`config.mk`:
```
export PLATFORM = asap7
export DESIGN_NAME = instruction_fetch_unit_flat
export DESIGN_NICKNAME = d
export VERILOG_FILES = /design/src/rtl/aap_fetch_pkg.sv /design/src/rtl/instruction_fetch_unit_if.sv /design/src/rtl/fetch_queue.sv /design/src/rtl/instruction_fetch_unit.sv /design/src/flat_wrapper.sv
export SDC_FILE = /design/constraint.sdc
export NUM_CORES = 1
export LEC_CHECK = 0
export BUFFER_PORTS_ARGS = -buffer_cell BUFx2_ASAP7_75t_R
export CORE_UTILIZATION = 40
export CORNER = TC
export DETAILED_ROUTE_END_ITERATION = 8
export SKIP_CTS_REPAIR_TIMING = 1
export SYNTH_ARGS = -nofsm -noshare
export SYNTH_HDL_FRONTEND = slang
export SYNTH_HIERARCHICAL = 1
export SYNTH_MINIMUM_KEEP_SIZE = 0
export SYNTH_SLANG_ARGS = --single-unit
```
`constraint.sdc`:
```
# times in ps, capacitances in fF
create_clock -name clock -period 997 [get_ports clock]
set_clock_uncertainty 10 [all_clocks]
set_input_delay 149.55 -clock clock [delete_from_list [all_inputs] [get_ports clock]]
set_output_delay 149.55 -clock clock [all_outputs]
set_load 3 [all_outputs]
```
`src/rtl/aap_fetch_pkg.sv`:
```
// Shared definitions for the AAP instruction fetch unit.
//   ADDR_W       word-address width of instruction memory
//   WORD_W       instruction memory word width
//   INSN_W       width of an assembled instruction (two words)
//   LEN_BIT      bit of the first word that selects 16-bit vs 32-bit length
//   QUEUE_DEPTH  prefetch queue entries (power of two, >= 2)
//   LEVEL_W      width of the queue occupancy count (0..QUEUE_DEPTH)
//   fetch_entry_t  one prefetched word with the address it was read from
package aap_fetch_pkg;

  localparam int unsigned ADDR_W      = 20;
  localparam int unsigned WORD_W      = 16;
  localparam int unsigned INSN_W      = 32;
  localparam int unsigned LEN_BIT     = 15;
  localparam int unsigned QUEUE_DEPTH = 4;
  localparam int unsigned LEVEL_W     = 3;

  typedef struct packed {
    logic [WORD_W-1:0] word;
    logic [ADDR_W-1:0] addr;
  } fetch_entry_t;

  // High length bit marks the first word of a 32-bit instruction.
  function automatic logic is_long_insn(input logic [WORD_W-1:0] word);
    return word[LEN_BIT];
  endfunction

endpackage : aap_fetch_pkg

```
`src/rtl/instruction_fetch_unit_if.sv`:
```
// Bus bundle between the fetch unit, instruction memory, execute and decode.
//   imem_addr/imem_data/fetch_req      instruction memory read port
//   redirect_valid/redirect_pc         branch redirect from execute
//   insn_valid/insn_ready/insn_out/
//   insn_len/insn_pc                   instruction handshake to decode
//   queue_level                        prefetch queue occupancy
// master: the fetch unit; slave: the surrounding pipeline/memory.
interface instruction_fetch_unit_if;
  import aap_fetch_pkg::*;

  logic [ADDR_W-1:0]  imem_addr;
  logic [WORD_W-1:0]  imem_data;
  logic               fetch_req;
  logic               redirect_valid;
  logic [ADDR_W-1:0]  redirect_pc;
  logic               insn_valid;
  logic               insn_ready;
  logic [INSN_W-1:0]  insn_out;
  logic               insn_len;
  logic [ADDR_W-1:0]  insn_pc;
  logic [LEVEL_W-1:0] queue_level;

  modport master (
    output imem_addr,
    input  imem_data,
    output fetch_req,
    input  redirect_valid,
    input  redirect_pc,
    output insn_valid,
    input  insn_ready,
    output insn_out,
    output insn_len,
    output insn_pc,
    output queue_level
  );

  modport slave (
    input  imem_addr,
    output imem_data,
    input  fetch_req,
    output redirect_valid,
    output redirect_pc,
    input  insn_valid,
    output insn_ready,
    input  insn_out,
    input  insn_len,
    input  insn_pc,
    input  queue_level
  );

endinterface : instruction_fetch_unit_if

```
`src/rtl/fetch_queue.sv`:
```
// Prefetch FIFO of fetch_entry_t: one push per cycle, pop of 0/1/2 entries,
// flush empties the queue. Exposes occupancy plus the head and head+1 entries
// so the top level can assemble a 32-bit instruction in one cycle.
//   clock, reset     rising-edge clock, synchronous active-high reset
//   flush_i          discard all entries (takes priority over push/pop)
//   push_i           write push_entry_i at the tail
//   pop_cnt_i        number of entries retired from the head (0..2)
//   count_o          occupancy at the start of the cycle
//   head_o, head1_o  oldest and second-oldest entries
module fetch_queue
  import aap_fetch_pkg::*;
#(
  parameter int unsigned DEPTH = QUEUE_DEPTH
) (
  input  logic               clock,
  input  logic               reset,
  input  logic               flush_i,
  input  logic               push_i,
  input  fetch_entry_t       push_entry_i,
  input  logic [1:0]         pop_cnt_i,
  output logic [LEVEL_W-1:0] count_o,
  output fetch_entry_t       head_o,
  output fetch_entry_t       head1_o
);

  localparam int unsigned PTR_W = $clog2(DEPTH);

  fetch_entry_t       mem_q [DEPTH];
  logic [PTR_W-1:0]   rd_ptr_q, rd_ptr_d;
  logic [PTR_W-1:0]   wr_ptr_q, wr_ptr_d;
  logic [LEVEL_W-1:0] count_q, count_d;
  logic               wr_en;

  assign wr_en = push_i && !flush_i;

  // Pointer/occupancy update; pointers wrap naturally at the power-of-two depth.
  always_comb begin
    rd_ptr_d = rd_ptr_q;
    wr_ptr_d = wr_ptr_q;
    count_d  = count_q;
    if (flush_i) begin
      rd_ptr_d = '0;
      wr_ptr_d = '0;
      count_d  = '0;
    end else begin
      if (push_i) begin
        wr_ptr_d = wr_ptr_q + PTR_W'(1);
      end
      rd_ptr_d = rd_ptr_q + PTR_W'(pop_cnt_i);
      count_d  = count_q + LEVEL_W'(push_i) - LEVEL_W'(pop_cnt_i);
    end
  end

  // Control state
  always_ff @(posedge clock) begin
    if (reset) begin
      rd_ptr_q <= '0;
      wr_ptr_q <= '0;
      count_q  <= '0;
    end else begin
      rd_ptr_q <= rd_ptr_d;
      wr_ptr_q <= wr_ptr_d;
      count_q  <= count_d;
    end
  end

  // Entry storage; contents are only meaningful below count_q, so no reset.
  always_ff @(posedge clock) begin
    if (wr_en) begin
      mem_q[wr_ptr_q] <= push_entry_i;
    end
  end

  assign count_o = count_q;
  assign head_o  = mem_q[rd_ptr_q];
  assign head1_o = mem_q[rd_ptr_q + PTR_W'(1)];

`ifndef SYNTHESIS
  // Producer must never overfill or overdrain the queue.
  always_ff @(posedge clock) begin
    if (!reset && !flush_i) begin
      assert (!(push_i && count_q == LEVEL_W'(DEPTH)))
        else $error("fetch_queue push while full");
      assert (LEVEL_W'(pop_cnt_i) <= count_q)
        else $error("fetch_queue pop beyond occupancy");
    end
  end
`endif

endmodule : fetch_queue

```
`src/rtl/instruction_fetch_unit.sv`:
```
// AAP instruction fetch unit: drives the combinational instruction memory
// read port, prefetches words into a small queue, and assembles 16-bit or
// 32-bit instructions for decode over a valid/ready handshake. Execute may
// redirect fetch at any time, which flushes everything in flight.
//   clock, reset  rising-edge clock, synchronous active-high reset
//   bus           instruction_fetch_unit_if.master (memory port, redirect,
//                 decode handshake, queue occupancy)
module instruction_fetch_unit
  import aap_fetch_pkg::*;
#(
  parameter logic [ADDR_W-1:0] RESET_PC = '0
) (
  input  logic                     clock,
  input  logic                     reset,
  instruction_fetch_unit_if.master bus
);

  logic [ADDR_W-1:0]  fetch_pc_q, fetch_pc_d;
  logic [LEVEL_W-1:0] count;
  fetch_entry_t       head;
  fetch_entry_t       head1;
  fetch_entry_t       push_entry;
  logic               push;
  logic [1:0]         pop_cnt;
  logic               head_long;
  logic               insn_avail;
  logic               handshake;
  logic               unused_head1_addr;

  // Fetch whenever a slot is free at the start of the cycle; a same-cycle pop
  // is deliberately not counted, keeping the memory request off the ready path.
  assign push = !reset && !bus.redirect_valid && (count < LEVEL_W'(QUEUE_DEPTH));

  assign push_entry.word = bus.imem_data;
  assign push_entry.addr = fetch_pc_q;

  fetch_queue #(
    .DEPTH (QUEUE_DEPTH)
  ) u_queue (
    .clock        (clock),
    .reset        (reset),
    .flush_i      (bus.redirect_valid),
    .push_i       (push),
    .push_entry_i (push_entry),
    .pop_cnt_i    (pop_cnt),
    .count_o      (count),
    .head_o       (head),
    .head1_o      (head1)
  );

  // Second word's address is implied by insn_pc + 1.
  assign unused_head1_addr = ^head1.addr;

  // Length decode and decode-side handshake
  always_comb begin
    head_long      = is_long_insn(head.word);
    insn_avail     = 1'b0;
    handshake      = 1'b0;
    pop_cnt        = 2'd0;
    bus.insn_valid = 1'b0;
    bus.insn_out   = '0;
    bus.insn_len   = 1'b0;
    bus.insn_pc    = '0;

    if (!bus.redirect_valid) begin
      insn_avail = head_long ? (count >= LEVEL_W'(2)) : (count >= LEVEL_W'(1));
    end

    if (insn_avail) begin
      bus.insn_valid = 1'b1;
      bus.insn_len   = head_long;
      bus.insn_pc    = head.addr;
      bus.insn_out   = head_long ? {head1.word, head.word}
                                 : {WORD_W'(0), head.word};
      handshake      = bus.insn_ready;
      if (handshake) begin
        pop_cnt = head_long ? 2'd2 : 2'd1;
      end
    end
  end

  // Next fetch address; redirect wins, otherwise advance (mod 2^ADDR_W) per fetch.
  always_comb begin
    fetch_pc_d = fetch_pc_q;
    if (bus.redirect_valid) begin
      fetch_pc_d = bus.redirect_pc;
    end else if (push) begin
      fetch_pc_d = fetch_pc_q + ADDR_W'(1);
    end
  end

  always_ff @(posedge clock) begin
    if (reset) begin
      fetch_pc_q <= RESET_PC;
    end else begin
      fetch_pc_q <= fetch_pc_d;
    end
  end

  assign bus.imem_addr   = fetch_pc_q;
  assign bus.fetch_req   = push;
  assign bus.queue_level = count;

endmodule : instruction_fetch_unit

```
`src/flat_wrapper.sv`:
```
// flat-port wrapper written by rule: the top's interface ports become plain ports
module instruction_fetch_unit_flat import aap_fetch_pkg::*;
#(
  parameter logic [ADDR_W-1:0] RESET_PC = '0
)
  (clock, reset, bus_imem_addr, bus_imem_data, bus_fetch_req, bus_redirect_valid, bus_redirect_pc, bus_insn_valid, bus_insn_ready, bus_insn_out, bus_insn_len, bus_insn_pc, bus_queue_level);
  instruction_fetch_unit_if bus_i ();
  input  logic clock;
  input  logic reset;
  output wire logic [$bits(bus_i.imem_addr)-1:0] bus_imem_addr;
  input wire logic [$bits(bus_i.imem_data)-1:0] bus_imem_data;
  output wire logic [$bits(bus_i.fetch_req)-1:0] bus_fetch_req;
  input wire logic [$bits(bus_i.redirect_valid)-1:0] bus_redirect_valid;
  input wire logic [$bits(bus_i.redirect_pc)-1:0] bus_redirect_pc;
  output wire logic [$bits(bus_i.insn_valid)-1:0] bus_insn_valid;
  input wire logic [$bits(bus_i.insn_ready)-1:0] bus_insn_ready;
  output wire logic [$bits(bus_i.insn_out)-1:0] bus_insn_out;
  output wire logic [$bits(bus_i.insn_len)-1:0] bus_insn_len;
  output wire logic [$bits(bus_i.insn_pc)-1:0] bus_insn_pc;
  output wire logic [$bits(bus_i.queue_level)-1:0] bus_queue_level;
  assign bus_imem_addr = bus_i.imem_addr;
  assign bus_i.imem_data = bus_imem_data;
  assign bus_fetch_req = bus_i.fetch_req;
  assign bus_i.redirect_valid = bus_redirect_valid;
  assign bus_i.redirect_pc = bus_redirect_pc;
  assign bus_insn_valid = bus_i.insn_valid;
  assign bus_i.insn_ready = bus_insn_ready;
  assign bus_insn_out = bus_i.insn_out;
  assign bus_insn_len = bus_i.insn_len;
  assign bus_insn_pc = bus_i.insn_pc;
  assign bus_queue_level = bus_i.queue_level;
  instruction_fetch_unit #(.RESET_PC(RESET_PC)) u_core (.clock(clock), .reset(reset), .bus(bus_i));
endmodule
```
`asap7_excerpts/config.mk`:
```
# Some lines of asap7/config.mk
# The design's config.mk overrides what is set with ?=.
export DONT_USE_CELLS          = *x1p*_ASAP7* *xp*_ASAP7*
export DONT_USE_CELLS          += SDF* ICG*
export PLACE_DENSITY ?= 0.60
export MIN_ROUTING_LAYER       ?= M2
export MIN_CLK_ROUTING_LAYER   ?= M4
export MAX_ROUTING_LAYER       ?= M7
```
`asap7_excerpts/tech.lef`:
```
# Some lines of asap7/lef/asap7_tech_1x_201209.lef
LAYER M1
  TYPE ROUTING ;
  DIRECTION VERTICAL ;
  PITCH 0.036 ;
  WIDTH 0.018 ;
END M1
LAYER M2
  TYPE ROUTING ;
  DIRECTION HORIZONTAL ;
  WIDTH 0.018 ;
  PITCH 0.045 0.036 ;
END M2
LAYER M3
  TYPE ROUTING ;
  DIRECTION VERTICAL ;
  PITCH 0.036 ;
  WIDTH 0.018 ;
END M3
LAYER M4
  TYPE ROUTING ;
  DIRECTION HORIZONTAL ;
  PITCH 0.048 ;
  WIDTH 0.024 ;
END M4
LAYER M5
  TYPE ROUTING ;
  DIRECTION VERTICAL ;
  PITCH 0.048 ;
  WIDTH 0.024 ;
END M5
LAYER M6
  TYPE ROUTING ;
  DIRECTION HORIZONTAL ;
  PITCH 0.064 ;
  WIDTH 0.032 ;
END M6
LAYER M7
  TYPE ROUTING ;
  DIRECTION VERTICAL ;
  PITCH 0.064 ;
  WIDTH 0.032 ;
  TYPE ROUTING ;
  DIRECTION VERTICAL ;
END M7
# Some lines of asap7/lef/asap7sc7p5t_28_R_1x_220121a.lef
SITE asap7sc7p5t
  CLASS CORE ;
  SIZE 0.054 BY 0.270 ;
END asap7sc7p5t
```
`asap7_excerpts/setRC.tcl`:
```
# Some lines of asap7/setRC.tcl
# Resistance in kohm and capacitance in fF, per um of wire. Final timing uses extracted values instead.
set_layer_rc -layer M2 -resistance 4.62311E-02 -capacitance 1.84542E-01
set_layer_rc -layer M3 -resistance 3.63251E-02 -capacitance 1.53955E-01
set_layer_rc -layer M4 -resistance 2.03083E-02 -capacitance 1.89434E-01
set_layer_rc -layer M5 -resistance 1.93005E-02 -capacitance 1.71593E-01
set_layer_rc -layer M6 -resistance 1.18619E-02 -capacitance 1.76146E-01
set_layer_rc -layer M7 -resistance 1.25311E-02 -capacitance 1.47030E-01
set_wire_rc -signal -resistance 3.23151E-02 -capacitance 1.73323E-01
set_wire_rc -clock -resistance 5.13971E-02 -capacitance 1.44549E-01
```
`asap7_excerpts/cells.lib`:
```
/* Parts of the Liberty data used for synthesis and timing (excerpt, values as in the source).
   Cells: for some kinds of gate, the type with the most instances after synthesis (run 1). Some
   cells of the worst setup path after synthesis (run 1) are included. Some of that path's arcs have
   their delay table, with only the index points near the path's slews and loads. Where several
   tables fit an arc's edges, the slowest sets its delay; tables that set no delay on this path are
   left out. All files have the units and conditions of the first. Other cells, attributes and
   tables are omitted. */
/* asap7/lib/NLDM/asap7sc7p5t_AO_RVT_TT_nldm_211120.lib.gz */
library (asap7sc7p5t_AO_RVT_TT_nldm_211120) {
  delay_model : table_lookup;
  capacitive_load_unit (1,ff);
  leakage_power_unit : "1pW";
  time_unit : "1ps";
  voltage_unit : "1V";
  input_threshold_pct_fall : 50;
  input_threshold_pct_rise : 50;
  nom_temperature : 25;
  nom_voltage : 0.7;
  output_threshold_pct_fall : 50;
  output_threshold_pct_rise : 50;
  slew_lower_threshold_pct_fall : 10;
  slew_lower_threshold_pct_rise : 10;
  slew_upper_threshold_pct_fall : 90;
  slew_upper_threshold_pct_rise : 90;
  operating_conditions (PVT_0P7V_25C) {
    process : 1;
    temperature : 25;
    voltage : 0.7;
  }
  lu_table_template (delay_template_7x7_x1) {
    variable_1 : input_net_transition;
    variable_2 : total_output_net_capacitance;
  }
  cell (AO21x1_ASAP7_75t_R) {
    area : 0.08748;
    leakage_power () {
      value : 121.333;
    }
    pin (Y) {
      direction : output;
      function : "(A1 * A2) + (B)";
      max_capacitance : 46.08;
      timing () {
        related_pin : "B";
        timing_sense : positive_unate;
        timing_type : combinational;
        when : "(!A1 * A2)";
        cell_fall (delay_template_7x7_x1) {
          index_1 ("5, 10, 20, 40");
          index_2 ("0.72, 1.44");
          values ( \
            "20.81, 23.8612", \
            "22.0584, 25.1099", \
            "24.6174, 27.6486", \
            "28.9417, 32.0751" \
          );
        }
      }
    }
    pin (A1) {
      direction : input;
      capacitance : 0.556025;
    }
    pin (A2) {
      direction : input;
      capacitance : 0.57002;
    }
    pin (B) {
      direction : input;
      capacitance : 0.570737;
    }
  }
}
/* asap7/lib/NLDM/asap7sc7p5t_INVBUF_RVT_TT_nldm_220122.lib.gz */
library (asap7sc7p5t_INVBUF_RVT_TT_nldm_211120) {
  lu_table_template (delay_template_7x7_x1) {
    variable_1 : input_net_transition;
    variable_2 : total_output_net_capacitance;
  }
  cell (BUFx6f_ASAP7_75t_R) {
    area : 0.1458;
    pin (Y) {
      direction : output;
      function : "A";
      max_capacitance : 184.32;
      timing () {
        related_pin : "A";
        timing_sense : positive_unate;
        timing_type : combinational;
        cell_fall (delay_template_7x7_x1) {
          index_1 ("10, 20, 40");
          index_2 ("5.76, 11.52");
          values ( \
            "19.9362, 23.7036", \
            "23.4789, 27.2467", \
            "29.6023, 33.501" \
          );
        }
      }
    }
    pin (A) {
      direction : input;
      capacitance : 1.20287;
    }
  }
  cell (INVx1_ASAP7_75t_R) {
    area : 0.04374;
    leakage_power () {
      value : 51.1588;
    }
    pin (Y) {
      direction : output;
      function : "!A";
      max_capacitance : 46.08;
      timing () {
        related_pin : "A";
        timing_sense : negative_unate;
        timing_type : combinational;
        cell_rise (delay_template_7x7_x1) {
          index_1 ("5, 10, 20");
          index_2 ("0.72, 1.44");
          values ( \
            "6.90715, 9.84125", \
            "8.69936, 11.6159", \
            "11.5932, 15.2686" \
          );
        }
      }
    }
    pin (A) {
      direction : input;
      capacitance : 0.619928;
    }
  }
}
/* asap7/lib/NLDM/asap7sc7p5t_SEQ_RVT_TT_nldm_220123.lib */
library (asap7sc7p5t_SEQ_RVT_TT_nldm_220123) {
  lu_table_template (delay_template_7x7) {
    variable_1 : input_net_transition;
    variable_2 : total_output_net_capacitance;
  }
  cell (DFFHQNx1_ASAP7_75t_R) {
    area : 0.2916;
    leakage_power () {
      value : 229.737;
    }
    pin (QN) {
      direction : output;
      function : "IQN";
      max_capacitance : 46.08;
      timing () {
        related_pin : "CLK";
        timing_sense : non_unate;
        timing_type : rising_edge;
        cell_fall (delay_template_7x7) {
          index_1 ("5, 10");
          index_2 ("0.72, 1.44");
          values ( \
            "45.3965, 50.6291", \
            "47.1353, 52.3665" \
          );
        }
      }
    }
    pin (CLK) {
      direction : input;
      capacitance : 0.474736;
    }
    pin (D) {
      direction : input;
      capacitance : 0.558822;
    }
    ff (IQN,IQNN) {
      clocked_on : "CLK";
      next_state : "!D";
    }
  }
}
/* asap7/lib/NLDM/asap7sc7p5t_SIMPLE_RVT_TT_nldm_211120.lib.gz */
library (asap7sc7p5t_SIMPLE_RVT_TT_nldm_211120) {
  lu_table_template (delay_template_7x7_x1) {
    variable_1 : input_net_transition;
    variable_2 : total_output_net_capacitance;
  }
  cell (AND2x2_ASAP7_75t_R) {
    area : 0.08748;
    pin (Y) {
      direction : output;
      function : "(A * B)";
      max_capacitance : 92.16;
      timing () {
        related_pin : "B";
        timing_sense : positive_unate;
        timing_type : combinational;
        cell_fall (delay_template_7x7_x1) {
          index_1 ("5, 10, 20");
          index_2 ("1.44, 2.88");
          values ( \
            "19.0076, 22.1021", \
            "20.6979, 23.8095", \
            "24.3725, 27.4639" \
          );
        }
      }
    }
    pin (A) {
      direction : input;
      capacitance : 0.483326;
    }
    pin (B) {
      direction : input;
      capacitance : 0.526322;
    }
  }
}
```
**Cells and area after synthesis (run 1), for the excerpt's cell types**

Instances and area:

| cell type | number | area (µm²) |
|---|---|---|
| AO21x1 | 178 | 15.571 |
| INVx1 | 174 | 7.611 |
| DFFHQNx1 | 171 | 49.864 |
| AND2x2 | 66 | 5.774 |
| BUFx6f | 25 | 3.645 |
| types not in the excerpt (31) | 719 | 73.862 |
| all cells | 1333 | 156.327 |

**Slew, load and delay along the worst setup path after synthesis (run 1)**

No wires, ideal clock.

- Path kind: reg2reg
- Clock arrival at the launching flip-flop: 0.0 ps

Arcs:

| cell type | arc | transitions | input slew (ps) | fanout | load capacitance (fF) | cell delay (ps) | arrival at the output (ps) |
|---|---|---|---|---|---|---|---|
| DFFHQNx1 | CLK -> QN | rise -> fall | 0.0 | 1 | 1.20 | 47.2 | 47.2 |
| BUFx6f | A -> Y | fall -> fall | 22.9 | 10 | 9.33 | 26.7 | 73.9 |
| BUFx12f | A -> Y | fall -> fall | 15.5 | 10 | 20.00 | 25.3 | 99.2 |
| BUFx12f | A -> Y | fall -> fall | 17.6 | 10 | 8.10 | 21.7 | 120.9 |
| OA211x2 | A2 -> Y | fall -> fall | 10.1 | 1 | 0.57 | 30.5 | 151.5 |
| AO21x1 | B -> Y | fall -> fall | 12.6 | 2 | 1.02 | 24.0 | 175.5 |
| INVx1 | A -> Y | fall -> rise | 12.0 | 2 | 1.40 | 12.2 | 187.6 |
| AOI211x1 | A1 -> Y | rise -> fall | 15.7 | 1 | 1.01 | 18.6 | 206.2 |
| NOR2x1 | B -> Y | fall -> rise | 30.2 | 10 | 5.31 | 34.4 | 240.6 |
| AND3x1 | C -> Y | rise -> rise | 51.9 | 1 | 0.53 | 29.3 | 269.9 |
| BUFx2 | A -> Y | rise -> rise | 12.0 | 6 | 4.99 | 27.4 | 297.3 |
| XNOR2x2 | B -> Y | rise -> fall | 25.7 | 2 | 1.36 | 39.2 | 336.4 |
| AND2x2 | B -> Y | fall -> fall | 11.9 | 1 | 2.00 | 22.6 | 359.1 |
| FAx1 | B -> CON | fall -> rise | 12.0 | 1 | 0.94 | 24.4 | 383.5 |
| XNOR2x2 | B -> Y | rise -> fall | 38.2 | 2 | 1.80 | 42.7 | 426.2 |
| OR3x1 | C -> Y | fall -> fall | 13.3 | 1 | 1.11 | 31.7 | 458.0 |
| AOI21x1 | A1 -> Y | fall -> rise | 15.2 | 1 | 0.56 | 11.4 | 469.3 |

- Arrival time: 469.3 ps
- Required time: 966.2 ps
- Setup slack: 496.9 ps

==> metrics.cfg, run 1 <==
[drt]
wire_per_inst_um = 2.543
ant_nets = 0
drt_iter0_drc = 309
dr.pass1.iters = 4
wirelength_um = 3538
route.vias.total = 11130
drc = 0
vias_per_cell = 7.999

[cells_and_area]
num_antenna_cells = 0
area_delta_synth_final_pct = 4.135
nets = 1279
drive_gt1_share_pct = 35.25
layout_common_cells = INVx1, DFFHQNx1, AO21x1
final_util_pct = 42.30
final_common_cell = INVx1

[setup_path]
critical_path_arrival_ps = 574
critPathMaxStageDelay_ps = 137
worstPathRequired_ps = 837
r2r-start = u_core/u_queue/rd_ptr_q[0]$_SDFF_PP0_
cp-end-kind = output port
worstReg2RegEnd = u_core/u_queue/count_o[2]$_SDFF_PP0_
cp_max_fo = 66
critPathTopFamily = simple AND/OR/NAND/NOR gates
cp_slowest_cell = DFFHQNx3
crit_buf_inv = 2
critical_path_class = register to output port
worstPathCellList = OA211x2 -> AO21x1 -> INVx1 -> AOI211x1 -> NOR2x1 -> AND2x2 -> BUFx2
ff2ff_setup_slack_ps = 319
r2r_cells = 12
startpoint_type = register

[power_and_ir_drop]
ir_drop_mv = 1.258
p_leak_uw = 0.1495
power_density_nw_per_um2 = 3319

[synth]
avgSynthCellArea_um2 = 0.1193
synth_fp_nets = 1268
ys_warn_count = 34
syn_area_um2 = 146.3
synthCells = 1227

[global_route]
grt_pass1_wl_um = 5411
grt_overflow = 0
grt_use_total_pct = 9.344
grt_max_degree = 120
grt_pass1_vias = 10180

[sta]
hold_viol_final = 0
worst_pin_slew_ps = 294.8
setup_slack_ps = 263.2
finalSetupViolCount = 0
fmax_mhz = 1363
relSlewSlack_pct = 7.883
finalCriticalPeriod_ps = 733.8
setup_tns_ps = 0
drv_slew = 0
period_share_pct = 73.60
rsz0062_at_grt = false

[floorplanning]
die_x_um = 21.13
start_util_pct = 40.62
core_um2 = 360.3
core.rowCount = 70
fp.dieArea_um2 = 446.4
die_h_um = 21.13
io_pins = 118

[hold_path]
hp-class = register to register
worstHoldPathCells = 2
min_from = u_core/u_queue/mem_q[0][17]$_DFFE_PP_
hold_path_end = u_core/u_queue/mem_q[0][17]$_DFFE_PP_

[job]
max_cap_viol_count = 0

[clock_tree]
clk_latency_ps = 86
cts_max_level = 4
clk_path_buf_depth = 2
clkTransAtPathRegs_ps = 16
cts_made_buffers = 17
clock_sinks = 171
root_buffer = BUFx4
cts_tree = built

[run_status]
status = finished clean

[placement]
place_congestion = 0.5405
dp_worst_setup_slack_ps = 303.5
numPortBuffers = 117
dpl.hpwl_um = 2043

-- worst max-delay path by stage --
stage,from,end,slack [ps],depth (start not counted)
after floorplan,u_core/u_queue/rd_ptr_q[0]$_SDFF_PP0_,u_core/u_queue/count_o[2]$_SDFF_PP0_,500,16
after global placement,u_core/u_queue/rd_ptr_q[0]$_SDFF_PP0_,u_core/u_queue/count_o[2]$_SDFF_PP0_,307,12
after detailed placement,u_core/u_queue/rd_ptr_q[0]$_SDFF_PP0_,u_core/u_queue/count_o[2]$_SDFF_PP0_,303,12
after CTS,u_core/u_queue/rd_ptr_q[0]$_SDFF_PP0_,bus_insn_out[14],246,7
after global routing,u_core/u_queue/rd_ptr_q[0]$_SDFF_PP0_,bus_insn_out[14],222,7
final,u_core/u_queue/rd_ptr_q[0]$_SDFF_PP0_,bus_insn_out[13],263,7
-- layout make-up --
type / instances / area [um^2]
multi-input combinational: 743 / 75.15
sequential: 171 / 49.94
fill: 1855 / 207.9
inverter: 178 / 7.873
clock buffer: 27 / 5.336
clock inverter: 5 / 0.4374
tap: 140 / 4.082
timing repair buffer: 127 / 9.579
-- registers in the layout, summed over array words and instances, names as in the netlist --
register,cells
u_core/bus.imem_addr,20
u_core/u_queue/rd_ptr_q,2
u_core/u_queue/mem_q,144
u_core/u_queue/wr_ptr_q,2
u_core/u_queue/count_o,3
-- metal layers --
metal  track usage [%]  vias up  routed length, um
M1                   -     4333                  -
M2               23.13     6104               1532
M3               18.42      619               1686
M4               2.306       71                270
M5               1.523        0                 49
M6                   0        0                  0
M7                   0        -                  0
-- worst register-to-register path, delay by kind of cell (launching register included) --
family | cells | stage delay [ps]
simple gates | 4 | 251
compound gates | 4 | 135
flops | 1 | 137
fa+ha+maj | 1 | 27
buf+inv | 1 | 17
xor+xnor | 2 | 88
-- stage by stage --
| stage | std cells | instance area, um^2 | power (uW) | hold WS, ps |
|---|---|---|---|---|
| 6_report | 1391 | 152.4 | 505.8 | 56.32 |
| 5_1_grt | 1391 | 152.4 | 516.3 | 56.34 |
| 4_1_cts | 1391 | 152.4 | 507.0 | 55.81 |
| 3_5_place_dp | 1359 | 146.6 | 320.3 | 55.40 |
| 3_3_place_gp | 1359 | 146.6 | 320.2 | 55.35 |
| 2_1_floorplan | 1227 | 146.3 | 308.3 | 53.82 |
-- where the power goes --
| part | internal [uW] | leakage, uW | switching [uW] |
|---|---|---|---|
| clock | 112 | 0.00844 | 79.9 |
| combinational | 36.6 | 0.103 | 39.9 |
| sequential | 228 | 0.0383 | 9.42 |
Power figures use the tool's default switching activity.
==> run 2: changes to the inputs <==
ABC_AREA = 1   (was not set)
clock period = 700 ps   (was 997 ps; I/O delays follow)
==> run 2 against run 1 <==
Critical path depth up 3. Register-to-register slack lost 130 ps. Clock power rose by 56%. Final cell count increased by 14%. Hold slack lost 27 ps. Routed wire length grew 9.9%. Setup slack lost 180 ps. Cell area grew 15%. Count of clock-buffer cells in the layout fell by 6. Largest cell class unchanged. Largest power group unchanged.
==> metrics.cfg, run 2 <==
[drt]
drc = 0
wl_m2_um = 1581
wire_per_inst_um = 2.464
m3_length_um = 1976
vias_per_cell = 7.163
drt_iter0_drc = 160
wirelength_um = 3890
dr.pass1.iters = 4
wl_m4_um = 253
ant_nets = 0
route.vias.total = 11310

[power_and_ir_drop]
switching_share_pct = 29.30
p_comb_share_pct = 18.0
power_density_nw_per_um2 = 4463
finalPower_uw = 783.7
ir_drop_mv = 2.011
p_int_uw = 554.0
p_leak_uw = 0.1588
seqPwrFrac_pct = 43.8
p_clk_share_pct = 38.2
power_switching_uw = 229.6

[global_route]
grt_pass1_wl_um = 5879
grt_use_total_pct = 9.436
grt_use_m2_pct = 21.54
grtUsagem3_pct = 19.89
grt-busiest-layer = M2
grt_max_degree = 73
grt_overflow = 0
grt_pass1_vias = 10570
use_m4_pct = 2.169

[cells_and_area]
seq_area_um2 = 49.95
fillCellCount = 2150
postLayoutCellArea_um2 = 175.6
largest_register = u_core/u_queue/mem_q
largest_reg_flops = 144
final_common_cell = NAND2x1
nets = 1459
area_delta_synth_final_pct = 7.077
multi_input_area_um2 = 96.18
num_antenna_cells = 0
drive_gt1_share_pct = 23.06
layout_common_cells = NAND2x1, DFFHQNx1, INVx1

[sta]
fmax_mhz = 1614
worst_pin_slew_ps = 245.7
finalSetupViolCount = 0
drv_slew = 0
relSlewSlack_pct = 23.21
setup_tns_ps = 0
hold_viol_final = 0
rsz0062_at_grt = false
period_share_pct = 88.53
setup_slack_ps = 80.31
finalCriticalPeriod_ps = 619.7

[synth]
synth_fp_nets = 1414
synthCells = 1373
avgSynthCellArea_um2 = 0.1194
ys_warn_count = 34
syn_area_um2 = 164.0

[floorplanning]
start_util_pct = 40.64
die_h_um = 22.25
fp.dieArea_um2 = 495.0
io_pins = 118
die_x_um = 22.25
core.rowCount = 74
core_um2 = 403.5

[job]
max_cap_viol_count = 0

[hold_path]
worstHoldPathCells = 3
hp-class = input port to register

[setup_path]
cp_max_fo = 20
critical_path_arrival_ps = 505
startpoint_type = register
critical_path_class = register to output port
cp-end-kind = output port
r2r_cells = 14
worstPathRequired_ps = 585

[run_status]
status = finished clean

[placement]
dpl_cell_area_um2 = 168.3
dp_worst_setup_slack_ps = 172.1
place_congestion = 0.5304
numPortBuffers = 117
dpl.hpwl_um = 2458

[clock_tree]
clk_latency_ps = 88
cts_tree = built
clkTransAtPathRegs_ps = 19
root_buffer = BUFx4
clk_path_buf_depth = 2
clock_sinks = 171
cts_max_level = 4
cts_made_buffers = 17

-- run 2: power by group through the flow --
stage / combinational (uW) / clock [uW] / sequential (uW)
global placement: 141 / 0 / 354
floorplan: 124 / 0 / 351
global route: 149 / 312 / 344
finish: 141 / 300 / 343
CTS: 142 / 302 / 343
detailed placement: 142 / 0 / 354
-- run 2: path summary, 6_finish.rpt --
kind / from / to / slack (ps)
worst min-delay path: bus_redirect_pc[7] / u_core/bus.imem_addr[7]$_SDFFE_PP0P_ / 29
worst max register to register: u_core/u_queue/rd_ptr_q[1]$_SDFF_PP0_ / u_core/u_queue/count_o[2]$_SDFF_PP0_ / 191
worst min register to register: u_core/u_queue/mem_q[0][8]$_DFFE_PP_ / u_core/u_queue/mem_q[0][8]$_DFFE_PP_ / 51
worst max-delay path: u_core/u_queue/rd_ptr_q[1]$_SDFF_PP0_ / bus_insn_pc[13] / 80
-- run 2: per-layer routing --
layer | part of all wire, % | vias to the layer above
M1 | - | 4506
M2 | 41 | 6236
M3 | 51 | 483
M4 | 6.5 | 85
M5 | 2.0 | 0
M6 | 0 | 0
M7 | 0 | -
-- run 2: critical path, stage by stage, from the launching register on --
cell and delay [ps]:
DFFHQNx3 99, INVx2 18, AO21x1 20, OAI22x1 14, INVx1 19, NAND2x1 11, AO21x1 26, INVx1 69
BUFx3 61, AND2x2 31, BUFx2 24
-- run 2: area by class of cell --
type                            count  area share [%]
Clock buffer                       21           2.914
Clock inverter                     11           1.221
Inverter                          168           4.359
Multi-Input combinational cell    925           54.77
Sequential cell                   171           28.45
Tap cell                          148           2.458
Timing Repair Buffer              135           5.829
-- run 2: metrics by stage --
stage | hold WS [ps] | utilization [%] | instances
2_1_floorplan | 49.85 | - | 1373
3_3_place_gp | 50.96 | 41.72 | 1547
3_5_place_dp | 51.53 | 41.72 | 1547
4_1_cts | 24.71 | 43.52 | 1579
5_1_grt | 21.37 | 43.52 | 1579
6_report | 29.02 | 43.52 | 1579
==> run 3: changes to the inputs <==
CORE_MARGIN = 1.2   (was not set)
==> run 3 against run 2 <==
Final cell count down 0.19%. Cell area shrank 1.0%. First-iteration DRC count unchanged. Hold slack better by 0.23 ps. Critical endpoint is now bus_insn_out[25].
==> metrics.cfg, run 3 (synthesis results as in run 2) <==
[placement]
dp_worst_setup_slack_ps = 166.0
dpl_cell_area_um2 = 168.1
dpl.hpwl_um = 2446
dp_cells = 1544
place_congestion = 0.5373
numPortBuffers = 117

[global_route]
grt_pass1_vias = 10460
grtUsagem3_pct = 19.36
grt_use_total_pct = 9.292
grt-busiest-layer = M2
grt_max_degree = 98
grt_overflow = 0
use_m4_pct = 2.227
grt_use_m2_pct = 21.71
grt_pass1_wl_um = 5953

[clock_tree]
root_buffer = BUFx4
cts_tree = built
clk_path_buf_depth = 2
clock_sinks = 171
clk_latency_ps = 88
cts_made_buffers = 17
cts_max_level = 4
clkTransAtPathRegs_ps = 17

[setup_path]
startpoint_type = register
cp-end-kind = output port
worstPathRequired_ps = 585
critical_path_class = register to output port
r2r_cells = 15
critical_path_arrival_ps = 468
cp_max_fo = 47

[cells_and_area]
final_common_cell = NAND2x1
largest_reg_flops = 144
seq_area_um2 = 49.95
drive_gt1_share_pct = 22.90
layout_common_cells = NAND2x1, DFFHQNx1, INVx1
multi_input_area_um2 = 96.18
stdcell_count = 1576
nets = 1456
fillCellCount = 2095
largest_register = u_core/u_queue/mem_q
area_delta_synth_final_pct = 5.992
num_antenna_cells = 0
postLayoutCellArea_um2 = 173.8

[drt]
dr.pass1.iters = 4
wire_per_inst_um = 2.488
vias_per_cell = 7.213
ant_nets = 0
drc = 0
route.vias.total = 11370
drt_iter0_drc = 160
wirelength_um = 3921

[sta]
whs_ps = 29.25
rsz0062_at_grt = false
period_share_pct = 83.31
hold_viol_final = 0
relSlewSlack_pct = 18.19
drv_slew = 0
setup_tns_ps = 0
setup_slack_ps = 116.8
worst_pin_slew_ps = 261.8
fmax_mhz = 1715
finalCriticalPeriod_ps = 583.2
finalSetupViolCount = 0

[hold_path]
hp-class = input port to register
worstHoldPathCells = 3

[floorplanning]
io_pins = 118
die_x_um = 22.65
die_h_um = 22.65
core.rowCount = 74
start_util_pct = 40.64
fp.dieArea_um2 = 512.9
core_um2 = 403.5

[job]
max_cap_viol_count = 0

[power_and_ir_drop]
ir_drop_mv = 1.495
power_density_nw_per_um2 = 4350
p_leak_uw = 0.1571

[run_status]
status = finished clean

run 3: changes by cell type in the layout (fill, tap and decap cells not counted), moves of 2 or more:
cell / change
BUFx3: -4
INVx3: +2
INVx6: -3
BUFx4f: +4
BUFx24: -2
CKINVDCx6p67: -4
BUFx10: +2
run 3: where the power goes:
part / total (uW) / switching, uW / internal, uW
Combinational: 142 / 83.2 / 58.2
Sequential: 344 / 15.3 / 328
Clock: 271 / 115 / 156
run 3: per-stage QoR:
step | util (%) | power [uW]
after global routing | 43.08 | 776.5
after detailed placement | 41.67 | 495.6
after floorplan | - | 474.4
final | 43.08 | 756.2
after CTS | 43.08 | 759.5
after global placement | 41.67 | 494.8
run 3: worst paths after layout:
| path | slack, ps | startpoint | to |
|---|---|---|---|
| worst min-delay path | 29 | bus_redirect_pc[9] | u_core/bus.imem_addr[9]$_SDFFE_PP0P_ |
| worst max register to register | 181 | u_core/u_queue/rd_ptr_q[0]$_SDFF_PP0_ | u_core/u_queue/count_o[2]$_SDFF_PP0_ |
| worst max-delay path | 117 | u_core/u_queue/rd_ptr_q[1]$_SDFF_PP0_ | bus_insn_out[25] |
| worst min register to register | 52 | u_core/u_queue/mem_q[0][3]$_DFFE_PP_ | u_core/u_queue/mem_q[0][3]$_DFFE_PP_ |
run 3: routing by layer:
metal	routed length [um]	part of all wire, %
M2	1653	42
M3	1978	50
M4	212	5.4
M5	76	1.9
M6	0	0
M7	0	0
run 3: critical path, cell delays in order (launching register included):
cell and delay, ps:
DFFHQNx3 77, INVx2 13, BUFx3 72, NOR2x1 107, AO21x1 44, NAND2x1 13, AND2x2 21, BUFx2 24
run 3: area by class of cell:
cell class,count,area share [%]
Multi-Input combinational cell,925,55.33
Sequential cell,171,28.74
Timing Repair Buffer,132,5.771
Inverter,168,4.404
Clock buffer,26,2.986
Tap cell,148,2.483
Clock inverter,6,0.2852
